--- config.mk ---
export PLATFORM = ihp-sg13g2
export DESIGN_NAME = mdu_ctrl
export DESIGN_NICKNAME = d
export VERILOG_FILES = /design/src/rtl/mdu_pkg.sv /design/src/rtl/mdu_div_core.sv /design/src/rtl/mdu_ctrl.sv
export SDC_FILE = /design/constraint.sdc
export NUM_CORES = 2
export LEC_CHECK = 0
export ABC_AREA = 1
export BUFFER_PORTS_ARGS = -buffer_cell sg13g2_buf_4
export CORE_UTILIZATION = 35
export CTS_BUF_LIST = sg13g2_buf_8
export DETAILED_ROUTE_END_ITERATION = 7
export PLACE_DENSITY = 0.57
export SYNTH_ARGS = -nofsm -noshare
export SYNTH_HDL_FRONTEND = slang
export SYNTH_SLANG_ARGS = --single-unit
--- constraint.sdc ---
create_clock -name clk -period 6.5 [get_ports clk]
set_input_delay 1.625 -clock clk [delete_from_list [all_inputs] [get_ports clk]]
set_output_delay 1.625 -clock clk [all_outputs]
set_load 0.05 [all_outputs]
--- src/rtl/mdu_pkg.sv ---
// mdu_pkg: shared definitions for the multiply/divide unit.
//   - mdu_op_e    : 4-bit operation codes presented on mdu_ctrl.op
//   - mdu_state_e : controller FSM state encoding (also seen on dbg_state)
//   - DIV_ITERS   : restoring-division iteration count (one quotient bit each)
//   - mdu_dec_t / mdu_decode : op-code decode into control flags
//   - mdu_mag     : magnitude of a 32-bit operand (signed or unsigned view)
// Optional feature macro: MDU_ACCUM_EN (enables MADD/MADDU/MSUB/MSUBU decode).
package mdu_pkg;

  typedef enum logic [3:0] {
    OP_MULT  = 4'd0,
    OP_MULTU = 4'd1,
    OP_DIV   = 4'd2,
    OP_DIVU  = 4'd3,
    OP_MTHI  = 4'd4,
    OP_MTLO  = 4'd5,
    OP_MADD  = 4'd6,
    OP_MADDU = 4'd7,
    OP_MSUB  = 4'd8,
    OP_MSUBU = 4'd9
  } mdu_op_e;

  typedef enum logic [1:0] {
    ST_IDLE = 2'd0,
    ST_MUL  = 2'd1,
    ST_DIV  = 2'd2,
    ST_WB   = 2'd3
  } mdu_state_e;

  localparam int DIV_ITERS = 32;
  localparam int DIV_CNT_W = $clog2(DIV_ITERS);

  typedef struct packed {
    logic is_mul;     // goes through the multiplier pipeline
    logic is_div;     // goes through the iterative divider
    logic is_mthi;
    logic is_mtlo;
    logic is_signed;  // operands are two's complement
    logic is_accum;   // product is combined with current HI/LO
    logic is_sub;     // accumulate by subtraction
  } mdu_dec_t;

  // Codes not listed (and the accumulate codes when MDU_ACCUM_EN is not
  // defined) decode to all-zero flags, i.e. a no-op.
  function automatic mdu_dec_t mdu_decode(input logic [3:0] op);
    mdu_dec_t d;
    d = '0;
    case (op)
      OP_MULT:  begin d.is_mul = 1'b1; d.is_signed = 1'b1; end
      OP_MULTU: begin d.is_mul = 1'b1; end
      OP_DIV:   begin d.is_div = 1'b1; d.is_signed = 1'b1; end
      OP_DIVU:  begin d.is_div = 1'b1; end
      OP_MTHI:  begin d.is_mthi = 1'b1; end
      OP_MTLO:  begin d.is_mtlo = 1'b1; end
`ifdef MDU_ACCUM_EN
      OP_MADD:  begin d.is_mul = 1'b1; d.is_signed = 1'b1; d.is_accum = 1'b1; end
      OP_MADDU: begin d.is_mul = 1'b1; d.is_accum = 1'b1; end
      OP_MSUB:  begin d.is_mul = 1'b1; d.is_signed = 1'b1; d.is_accum = 1'b1; d.is_sub = 1'b1; end
      OP_MSUBU: begin d.is_mul = 1'b1; d.is_accum = 1'b1; d.is_sub = 1'b1; end
`endif
      default: d = '0;
    endcase
    return d;
  endfunction

  function automatic logic [31:0] mdu_mag(input logic [31:0] v, input logic sgn);
    return (sgn && v[31]) ? (32'd0 - v) : v;
  endfunction

endpackage

--- src/rtl/mdu_div_core.sv ---
// mdu_div_core: iterative restoring divider, one quotient bit per cycle.
// Ports:
//   clk, rst       clock / synchronous active-high reset
//   start          load operands and begin (single-cycle pulse)
//   abort          drop the running division
//   is_signed      treat dividend/divisor as two's complement
//   dividend       numerator (32)
//   divisor        denominator (32)
//   done           high during the final iteration cycle; quotient and
//                  remainder are final from the following cycle on
//   quotient       signed-corrected quotient (32)
//   remainder      signed-corrected remainder (32)
// Divide by zero yields quotient all-ones and remainder = raw dividend.
module mdu_div_core
  import mdu_pkg::*;
(
  input  logic        clk,
  input  logic        rst,
  input  logic        start,
  input  logic        abort,
  input  logic        is_signed,
  input  logic [31:0] dividend,
  input  logic [31:0] divisor,
  output logic        done,
  output logic [31:0] quotient,
  output logic [31:0] remainder
);

  logic                 running_q;
  logic [DIV_CNT_W-1:0] cnt_q;
  logic [31:0]          quo_q;      // dividend bits shift out, quotient bits shift in
  logic [31:0]          rem_q;
  logic [31:0]          den_q;      // divisor magnitude
  logic [31:0]          num_raw_q;  // untouched dividend, for divide-by-zero
  logic                 q_neg_q;
  logic                 r_neg_q;
  logic                 div_zero_q;

  logic [32:0] shifted;
  logic [32:0] diff;

  always_comb begin
    shifted = {rem_q, quo_q[31]};
    diff    = shifted - {1'b0, den_q};
  end

  assign done = running_q && (cnt_q == DIV_CNT_W'(DIV_ITERS - 1));

  always_ff @(posedge clk) begin
    if (rst) begin
      running_q  <= 1'b0;
      cnt_q      <= '0;
      quo_q      <= '0;
      rem_q      <= '0;
      den_q      <= '0;
      num_raw_q  <= '0;
      q_neg_q    <= 1'b0;
      r_neg_q    <= 1'b0;
      div_zero_q <= 1'b0;
    end else if (abort) begin
      running_q <= 1'b0;
      cnt_q     <= '0;
    end else if (start) begin
      running_q  <= 1'b1;
      cnt_q      <= '0;
      quo_q      <= mdu_mag(dividend, is_signed);
      rem_q      <= '0;
      den_q      <= mdu_mag(divisor, is_signed);
      num_raw_q  <= dividend;
      q_neg_q    <= is_signed && (dividend[31] ^ divisor[31]);
      r_neg_q    <= is_signed && dividend[31];
      div_zero_q <= (divisor == 32'd0);
    end else if (running_q) begin
      // Restore-by-not-committing: keep the shifted remainder when the trial
      // subtraction goes negative.
      if (!diff[32]) begin
        rem_q <= diff[31:0];
        quo_q <= {quo_q[30:0], 1'b1};
      end else begin
        rem_q <= shifted[31:0];
        quo_q <= {quo_q[30:0], 1'b0};
      end
      cnt_q <= cnt_q + 1'b1;
      if (done) running_q <= 1'b0;
    end
  end

  // 0x80000000 / -1 needs no special case: the magnitude quotient is
  // 0x80000000, signs agree, so it passes through unnegated with remainder 0.
  assign quotient  = div_zero_q ? 32'hFFFF_FFFF :
                     (q_neg_q ? (32'd0 - quo_q) : quo_q);
  assign remainder = div_zero_q ? num_raw_q :
                     (r_neg_q ? (32'd0 - rem_q) : rem_q);

endmodule

--- src/rtl/mdu_ctrl.sv ---
// mdu_ctrl: multiply/divide unit controller with HI/LO write-back.
// Ports:
//   clk, rst               clock / synchronous active-high reset
//   op_valid, op           request from EX stage, 4-bit op code (mdu_pkg)
//   rs_data, rt_data       operands, latched when the request is accepted
//   flush                  abort an in-flight MUL/DIV (ignored in WB)
//   hi_in, lo_in           current HI/LO contents (accumulate ops, read in WB)
//   op_ready               = !busy
//   busy                   stall request, high from acceptance+1 through WB
//   to_hi, to_lo           one-cycle HI/LO write strobes
//   to_hi_data, to_lo_data write data (zero when no strobe)
//   done                   one-cycle pulse with the final write of MUL/DIV
//   dbg_state              current FSM state (mdu_state_e encoding)
// Handshake: a request is taken on a rising edge where op_valid && op_ready
// && !flush; there is no queueing, so op_valid while busy is simply dropped.
// Optional feature macro: MDU_ACCUM_EN (MADD/MADDU/MSUB/MSUBU).
module mdu_ctrl
  import mdu_pkg::*;
#(
  parameter int MUL_STAGES = 2
) (
  input  logic        clk,
  input  logic        rst,
  input  logic        op_valid,
  input  logic [3:0]  op,
  input  logic [31:0] rs_data,
  input  logic [31:0] rt_data,
  input  logic        flush,
  input  logic [31:0] hi_in,
  input  logic [31:0] lo_in,
  output logic        op_ready,
  output logic        busy,
  output logic        to_hi,
  output logic        to_lo,
  output logic [31:0] to_hi_data,
  output logic [31:0] to_lo_data,
  output logic        done,
  output logic [1:0]  dbg_state
);

  mdu_state_e  state_q, state_d;
  mdu_dec_t    dec;
  logic        accept;

  logic        op_div_q;
  logic        op_signed_q;
  logic        op_accum_q;
  logic        op_sub_q;
  logic [31:0] a_q, b_q;
  logic [2:0]  mul_cnt_q;

  logic        mt_hi_q, mt_lo_q;
  logic [31:0] mt_data_q;

  logic [63:0] mul_ext_a, mul_ext_b, prod_comb;
  logic [63:0] mul_pipe_q [MUL_STAGES];
  logic [63:0] acc_base, mul_res;

  logic        div_start, div_abort, div_done;
  logic [31:0] div_quo, div_rem;

  assign dec       = mdu_decode(op);
  assign busy      = (state_q != ST_IDLE);
  assign op_ready  = !busy;
  assign accept    = op_valid && op_ready && !flush;
  assign dbg_state = state_q;

  // ---------------------------------------------------------------------
  // Control registers
  // ---------------------------------------------------------------------
  always_ff @(posedge clk) begin
    if (rst) begin
      state_q     <= ST_IDLE;
      op_div_q    <= 1'b0;
      op_signed_q <= 1'b0;
      op_accum_q  <= 1'b0;
      op_sub_q    <= 1'b0;
      a_q         <= '0;
      b_q         <= '0;
      mul_cnt_q   <= '0;
      mt_hi_q     <= 1'b0;
      mt_lo_q     <= 1'b0;
      mt_data_q   <= '0;
    end else begin
      state_q <= state_d;
      mt_hi_q <= accept && dec.is_mthi;
      mt_lo_q <= accept && dec.is_mtlo;
      if (accept && (dec.is_mthi || dec.is_mtlo)) mt_data_q <= rs_data;
      if (accept && (dec.is_mul || dec.is_div)) begin
        op_div_q    <= dec.is_div;
        op_signed_q <= dec.is_signed;
        op_accum_q  <= dec.is_accum;
        op_sub_q    <= dec.is_sub;
        a_q         <= rs_data;
        b_q         <= rt_data;
      end
      mul_cnt_q <= (state_q == ST_MUL) ? (mul_cnt_q + 3'd1) : 3'd0;
    end
  end

  // ---------------------------------------------------------------------
  // Multiplier: full 64-bit product from the latched operands, then
  // MUL_STAGES register stages. The last stage lands exactly in WB.
  // ---------------------------------------------------------------------
  always_comb begin
    mul_ext_a = op_signed_q ? {{32{a_q[31]}}, a_q} : {32'd0, a_q};
    mul_ext_b = op_signed_q ? {{32{b_q[31]}}, b_q} : {32'd0, b_q};
    prod_comb = mul_ext_a * mul_ext_b;
  end

  always_ff @(posedge clk) begin
    mul_pipe_q[0] <= prod_comb;
    for (int i = 1; i < MUL_STAGES; i++) begin
      mul_pipe_q[i] <= mul_pipe_q[i-1];
    end
  end

  // ---------------------------------------------------------------------
  // Divider
  // ---------------------------------------------------------------------
  assign div_start = accept && dec.is_div;
  assign div_abort = flush && (state_q == ST_DIV);

  mdu_div_core u_div (
    .clk       (clk),
    .rst       (rst),
    .start     (div_start),
    .abort     (div_abort),
    .is_signed (dec.is_signed),
    .dividend  (rs_data),
    .divisor   (rt_data),
    .done      (div_done),
    .quotient  (div_quo),
    .remainder (div_rem)
  );

  // ---------------------------------------------------------------------
  // Next state and write-back outputs. HI/LO are read combinationally in
  // WB so accumulate ops see the register contents of that very cycle.
  // ---------------------------------------------------------------------
  always_comb begin
    state_d    = state_q;
    to_hi      = 1'b0;
    to_lo      = 1'b0;
    done       = 1'b0;
    to_hi_data = '0;
    to_lo_data = '0;
    acc_base   = op_accum_q ? {hi_in, lo_in} : 64'd0;
    mul_res    = op_sub_q ? (acc_base - mul_pipe_q[MUL_STAGES-1])
                          : (acc_base + mul_pipe_q[MUL_STAGES-1]);

    case (state_q)
      ST_IDLE: begin
        if (accept && dec.is_mul)      state_d = ST_MUL;
        else if (accept && dec.is_div) state_d = ST_DIV;
      end
      ST_MUL: begin
        if (flush)                                   state_d = ST_IDLE;
        else if (mul_cnt_q == 3'(MUL_STAGES - 1))    state_d = ST_WB;
      end
      ST_DIV: begin
        if (flush)         state_d = ST_IDLE;
        else if (div_done) state_d = ST_WB;
      end
      ST_WB: begin
        state_d = ST_IDLE;
      end
      default: state_d = ST_IDLE;
    endcase

    if (state_q == ST_WB) begin
      to_hi = 1'b1;
      to_lo = 1'b1;
      done  = 1'b1;
      if (op_div_q) {to_hi_data, to_lo_data} = {div_rem, div_quo};
      else          {to_hi_data, to_lo_data} = mul_res;
    end else begin
      // MTHI/MTLO are only accepted in IDLE, so they never overlap WB.
      to_hi      = mt_hi_q;
      to_lo      = mt_lo_q;
      to_hi_data = mt_hi_q ? mt_data_q : 32'd0;
      to_lo_data = mt_lo_q ? mt_data_q : 32'd0;
    end
  end

endmodule

### Word level (Yosys, flattened, before mapping)

Memories as Yosys holds them, arrays and structs flattened.
Cells that the tools add are included.

* bits in registers: 242
* memory bits (writable): 128
* input bits: 136
* word-level logic and storage cells: 112
* memories: 1

Memories
* mul_pipe_q: depth 2, bits a word 64, rd ports 2, clocked after Yosys merged registers in 0, write ports 2, RTL line mdu_ctrl.sv:56 `logic [63:0] mul_pipe_q [MUL_STAGES];`

* add/sub/neg operators: 7
* multiply operators: 1
* eq/ne operators: 13
* mux-type cells: 38
* bitwise operators: 3
* reductions and logical operators: 31

Operators with widths (count)
* $mux 32: 17
* $mux 64: 2
* $sub 1x32->32 const A: 4
* $mul 64x64->64: 1
* $sub 33x32->33: 1
* $logic_not 32->1: 1
* $logic_and 1x1->1: 13
* $mux 1: 12
* $mux 2: 6
* $reduce_or 2->1: 5
* $eq 4x2->1 const B: 2
* $eq 4x3->1 const B: 2
* $pmux 2 s4: 1
* $ne 3x3->1 const B: 2
* $add 5x1->5 const B: 1
* $eq 5x5->1 const B: 1
* $eq 2x2->1 const B: 2
* $eq 4x1->1 const B: 1
* $logic_not 4->1: 1
* $reduce_and 2->1: 2
* $reduce_bool 2->1: 2
* $add 3x1->3 const B: 1
* $eq 3x1->1 const B: 1
* $ne 3x2->1 const B: 1
* other kinds (8): 11

### Longest topological paths before layout

* depth after elaboration: 8
* depth in mapped cells: 83
* gate-level depth less buffers: 78

### By module

Synthesis repeated with hierarchy kept, for this count alone.

* cells, all modules: 12245
* area total of the unflattened synthesis: 134832.8 um2

By module, submodules not included
* mdu_ctrl: instances 1, cells an instance 10678, area each 115924.1 um2, seq. area each 11414.4 um2
* mdu_div_core: instances 1, cells an instance 1567, area each 18908.7 um2, seq. area each 6711.5 um2

### Least setup slack after synthesis

Ideal clock, no wire load.

* kind: flip-flop to output port
* start: reg u_div.quo_q[1]
* end: out to_lo_data[31]
* arrival: 3.735 ns
* setup slack: 1.140 ns
* cell stages (with the launch flop): 47
* path buffers: 5
* cell sequence: dfrbpq_1 -> buf_2 -> nor2_1 -> nand3_1 -> buf_1 -> nor2_1 -> inv_1 -> nor2_1 -> inv_1 -> nor2_1 -> nand3_1 -> buf_1 -> nor2_1 -> inv_1 -> nor2_1 -> inv_1 -> nor2_1 -> nand2_1 -> [... 11 more ...] -> nor2_1 -> inv_1 -> nor2_1 -> inv_1 -> nor2_1 -> nand2_1 -> nor2_1 -> nand2_1 -> o21ai_1 -> buf_2 -> nand2_1 -> a21oi_1 -> inv_1 -> a21oi_1 -> nand2b_1 -> nand3_1 -> nand3_1 -> o21ai_1

* cells in the longest elaborated chain, start to end: 5

Ends and longest elaborated chain
* from (decl): RTL line mdu_div_core.sv:31 `logic [31:0] quo_q;`
* from (signal assigned): RTL line mdu_div_core.sv:66 `quo_q <= mdu_mag(dividend, is_signed);`
* from (signal assigned): RTL line mdu_div_core.sv:78 `quo_q <= {quo_q[30:0], 1'b1};`
* from (signal assigned): RTL line mdu_div_core.sv:81 `quo_q <= {quo_q[30:0], 1'b0};`
* $sub 1x32->32: RTL line mdu_div_core.sv:91 `(q_neg_q ? (32'd0 - quo_q) : quo_q);`
* $mux 32: RTL line mdu_div_core.sv:91
* $mux 32: RTL line mdu_div_core.sv:90 `assign quotient = div_zero_q ? 32'hFFFF_FFFF :`
* $mux 32: RTL line mdu_ctrl.sv:175 `if (op_div_q) {to_hi_data, to_lo_data} = {div_rem, div_quo};`
* $mux 32: RTL line mdu_ctrl.sv:171 `if (state_q == ST_WB) begin`
* to (decl): RTL line mdu_ctrl.sv:36 `output logic [31:0] to_lo_data,`

Every way passes these cells.

==> results.txt <==
----------------------------------------------------
[Critical path]
  Arrival time of data at the critical path endpoint ... 6.21 ns
  CP max-delay cell ... sg13g2_dfrbpq_1
  Element type at the critical path start ... flop
  Reg-to-reg slack, setup ... 0.53 ns
  Path depth of the worst reg2reg path ... 53
  Endpoint type of the worst setup path ... flop
  Worst R2R Start ... a_q[31]
  Critical path class ... flop to flop
  Required time at the worst-slack endpoint ... 6.74 ns
  Crit path top cell by count ... sg13g2_nand2_2
  Critical path's largest stage delay ... 0.45 ns
  Capture point of the worst reg-to-reg path ... mul_pipe_q[0][63]
  Maximum net fanout on the critical path ... 8

[Timing]
  Setup violation total in the final timing report ... 0
  Period minus WS final ... 5.97 ns
  Final Skew ... 0.0443 ns
  Achievable frequency ... 167 MHz
  Worst setup margin ... 0.526 ns
  Slew at the pin with the worst max-slew slack ... 0.735 ns
  Number of max-fanout violations in the final report ... 0
  Worst Hold Margin ... 0.184 ns
  Number of pins with negative max-slew slack in the final report ... 0
  Max transition margin ... 70.7%
  Number of hold violations in the final report ... 0
  Total negative setup slack ... 0 ns
  Fin crit share ... 91.9%

[Routing]
  Drt total wl ... 341,000 um
  Remaining number of nets flagged by the antenna check after routing ... 0
  Routed length on Metal2 ... 156,000 um
  DR vias ... 72.4k
  Count of TritonRoute iterations in the first routing pass ... 5
  Via count normalized by instance count ... 5.67
  Detail-routed net length per standard cell ... 26.7 um
  Drc violations ... 0
  Total Metal3 wirelength after detailed routing ... 172,000 um
  Routed wl Metal4 ... 13,300 um
  Detailed Route Iter0 Violations ... 3,772

[Yosys]
  Area of the mapped netlist ... 0.135 mm2
  Number of synthesized register bits ... 370
  Mean instance size in the synthesized netlist ... 11.0 um2
  Cell count after synthesis ... 12.2k
  Unique masters post-synth ... 36
  Share of synthesized area occupied by flip-flops and latches ... 13.5%
  Number of warnings reported in the yosys synthesis log ... 1

[Power]
  Total leakage power ... 15,600 nW
  Ratio of total power to cell area ... 46.1 mW/mm2
  Peak ir drop on the vdd network ... 2.13 mV
  Total Power Consumption ... 6.34 mW

[Clock tree]
  Clock latency reported for the late side of the worst-skew pair ... 0.40 ns
  Root buf cell ... sg13g2_buf_8
  CTS Buffer Depth ... 3
  CTS Buf Count ... 58
  Clock tree from TritonCTS ... built
  Clock Sink Count ... 370
  H-tree depth ... 3
  Clk slew on worst S/H paths ... 0.04 ns

[Global routing]
  Global-route wire length before repair ... 493,000 um
  Number of antenna violations at the first check in global routing ... 1
  All-layer global routing usage ... 9.97%
  Via count of the first global-routing pass ... 70.1k
  Remaining Overflow, GRT ... 0
  Pin count of the biggest net entering global routing ... 9

[Cells and area]
  Net count reported at finish ... 12.9k
  Share of post-route cells with drive strength above 1 ... 5.44%
  Multi-input logic area ... 0.0999 mm2
  Number of cells in the finished layout apart from fillers ... 12.8k
  Fill cell total of the finished layout ... 26.2k
  Sequential cell area in the final layout ... 0.0182 mm2
  Area added between synthesis and finish ... 2.15%

[Floorplanning]
  IO Pins ... 207
  Core footprint ... 0.382 mm2
  DIE WIDTH ... 655 um
  Number of tap cells added at floorplan ... 0
  Area enclosed by the die boundary ... 0.429 mm2
  Vertical extent of the die ... 655 um
  Number of cell rows ... 163
  Starting utilization of the core area ... 35.3%

[Outcome]
  Run status ... completed

[Worst hold path]
  Hold path cells ... 0
  Endpoint, Worst Hold ... mul_pipe_q[0][66]
  Worst hold path startpoint ... mul_pipe_q[0][2]
  Worst hold path class ... flop to flop

[Placed design]
  Setup WS pre-CTS ... 0.308 ns
  Placed insts ... 12.6k
  Final HPWL from detailed placement ... 298,000 um
  Final weighted congestion in routability-driven placement ... 0.523
  Buffers added on ports ... 142

[Flow run]
  Max-cap check violation count ... 0

----------------------------------------------------
## worst max path at each step
stage / from / endpoint / slack [ns]
after detailed placement: a_q[1] / mul_pipe_q[0][63] / 0.31
final: a_q[31] / mul_pipe_q[0][63] / 0.53
after CTS: u_div.rem_q[0] / to_hi_data[31] / 0.06
after global placement: a_q[1] / mul_pipe_q[0][63] / 0.38
after floorplan: u_div.quo_q[1] / to_lo_data[31] / 1.14
after global routing: u_div.rem_q[0] / to_hi_data[31] / -0.02
## power by group
| group | switching, mW | internal (mW) | total (mW) |
|---|---|---|---|
| Sequential | 0.0958 | 3.26 | 3.36 |
| Clock | 0.685 | 0.753 | 1.45 |
| Combinational | 1.01 | 0.518 | 1.53 |
| Total | 1.79 | 4.54 | 6.34 |
## cell type report
type | instances | share of cell area, %
Multi-Input combinational cell | 9747 | 72.6
Sequential cell | 370 | 13.2
Inverter | 1418 | 5.68
Timing Repair Buffer | 778 | 5.33
Tie cell | 370 | 1.95
Clock buffer | 66 | 1.13
Clock inverter | 9 | 0.0515
Antenna cell | 1 | 0.00396
## critical path, delay by kind of cell, from the launching register on
family                    cells  cell delay (ns)
and+or+nand+nor              33             2.11
buffers and inverters         3             0.54
xor gates and xnor gates     14             2.38
DFF                           1             0.45
AOI/OAI and AO/OA             3             0.35
## flip-flops by register name (all words and copies together) (netlist names), 2 cells and up
name / cells
dbg_state: 2
u_div.rem_q: 32
u_div.num_raw_q: 32
u_div.den_q: 32
mul_cnt_q: 3
a_q: 32
u_div.quo_q: 32
mt_data_q: 32
mul_pipe_q: 128
u_div.cnt_q: 5
b_q: 32
## stage by stage
step,utilization (%),instance area [um2]
3_3_place_gp,35.4,135000
6_report,36.0,138000
2_1_floorplan,-,137000
4_1_cts,35.8,137000
5_1_grt,36.0,137000
3_5_place_dp,35.4,135000
## Yosys cell counts, drive strengths merged
cell,number,share of area [%]
nand3b,30,0.28
xnor2,1399,15
nor4,10,0.081
a21oi,1118,7.6
a221oi,21,0.23
buf,693,6.6
o21ai,667,4.5
nand3,452,3.0
or2,27,0.18
nand4,20,0.16
xor2,1318,14
nor3,66,0.45
nand2b,331,2.3
nand2,2215,12
inv,1418,5.8
or3,1,0.0094
nor2,1098,6.0
mux2,1,0.013
dfrbpq,370,13
nor2b,333,2.3
and2,258,1.7
a21o,277,2.6
a22oi,105,0.85
tiehi,1,0.0054
## routing by layer
layer	track usage (%)	vias to the layer above	part of all wire, %
Metal3	18.7	1400	50
Metal4	0.310	25	3.9
Metal2	21.0	32100	46
Metal1	-	38800	-
Metal5	0	-	0.11
## kinds of logic (layout without fill, tap and decap cells)
logic type | Yosys count | in the layout | share of synthesized area, %
buffers and inverters | 2111 | 2271 | 12.4
AOI/OAI and AO/OA | 2188 | 2188 | 15.8
DFF | 370 | 370 | 13.5
and+or+nand+nor | 4841 | 4841 | 29.0
muxes | 1 | 1 | 0.0135
other | 1 | 371 | 0.00539
xor gates and xnor gates | 2717 | 2717 | 29.3
## what timing repair did
item,in CTS,in global routing
setup buffers,0,36
hold buffers,0,0
endpoints found under the setup margin,0,22
gates resized for setup,0,68
## cell usage in the layout, fill, tap and decap left out, drive strengths merged
cell       synthesis  layout
xnor2           1399    1399
buf              693     844
a21oi           1118    1118
antennanp          0       1
inv             1418    1427
nor4              10      10
a22oi            105     105
or3                1       1
and2             258     258
nand2b           331     331
o21ai            667     667
dfrbpq           370     370
a221oi            21      21
xor2            1318    1318
or2               27      27
nor3              66      66
nand2           2215    2215
tiehi              1     370
nand3            452     452
a21o             277     277
nand3b            30      30
nand4             20      20
nor2b            333     333
mux2               1       1
nor2            1098    1098
Note: power is estimated with default switching activity, not from simulation.
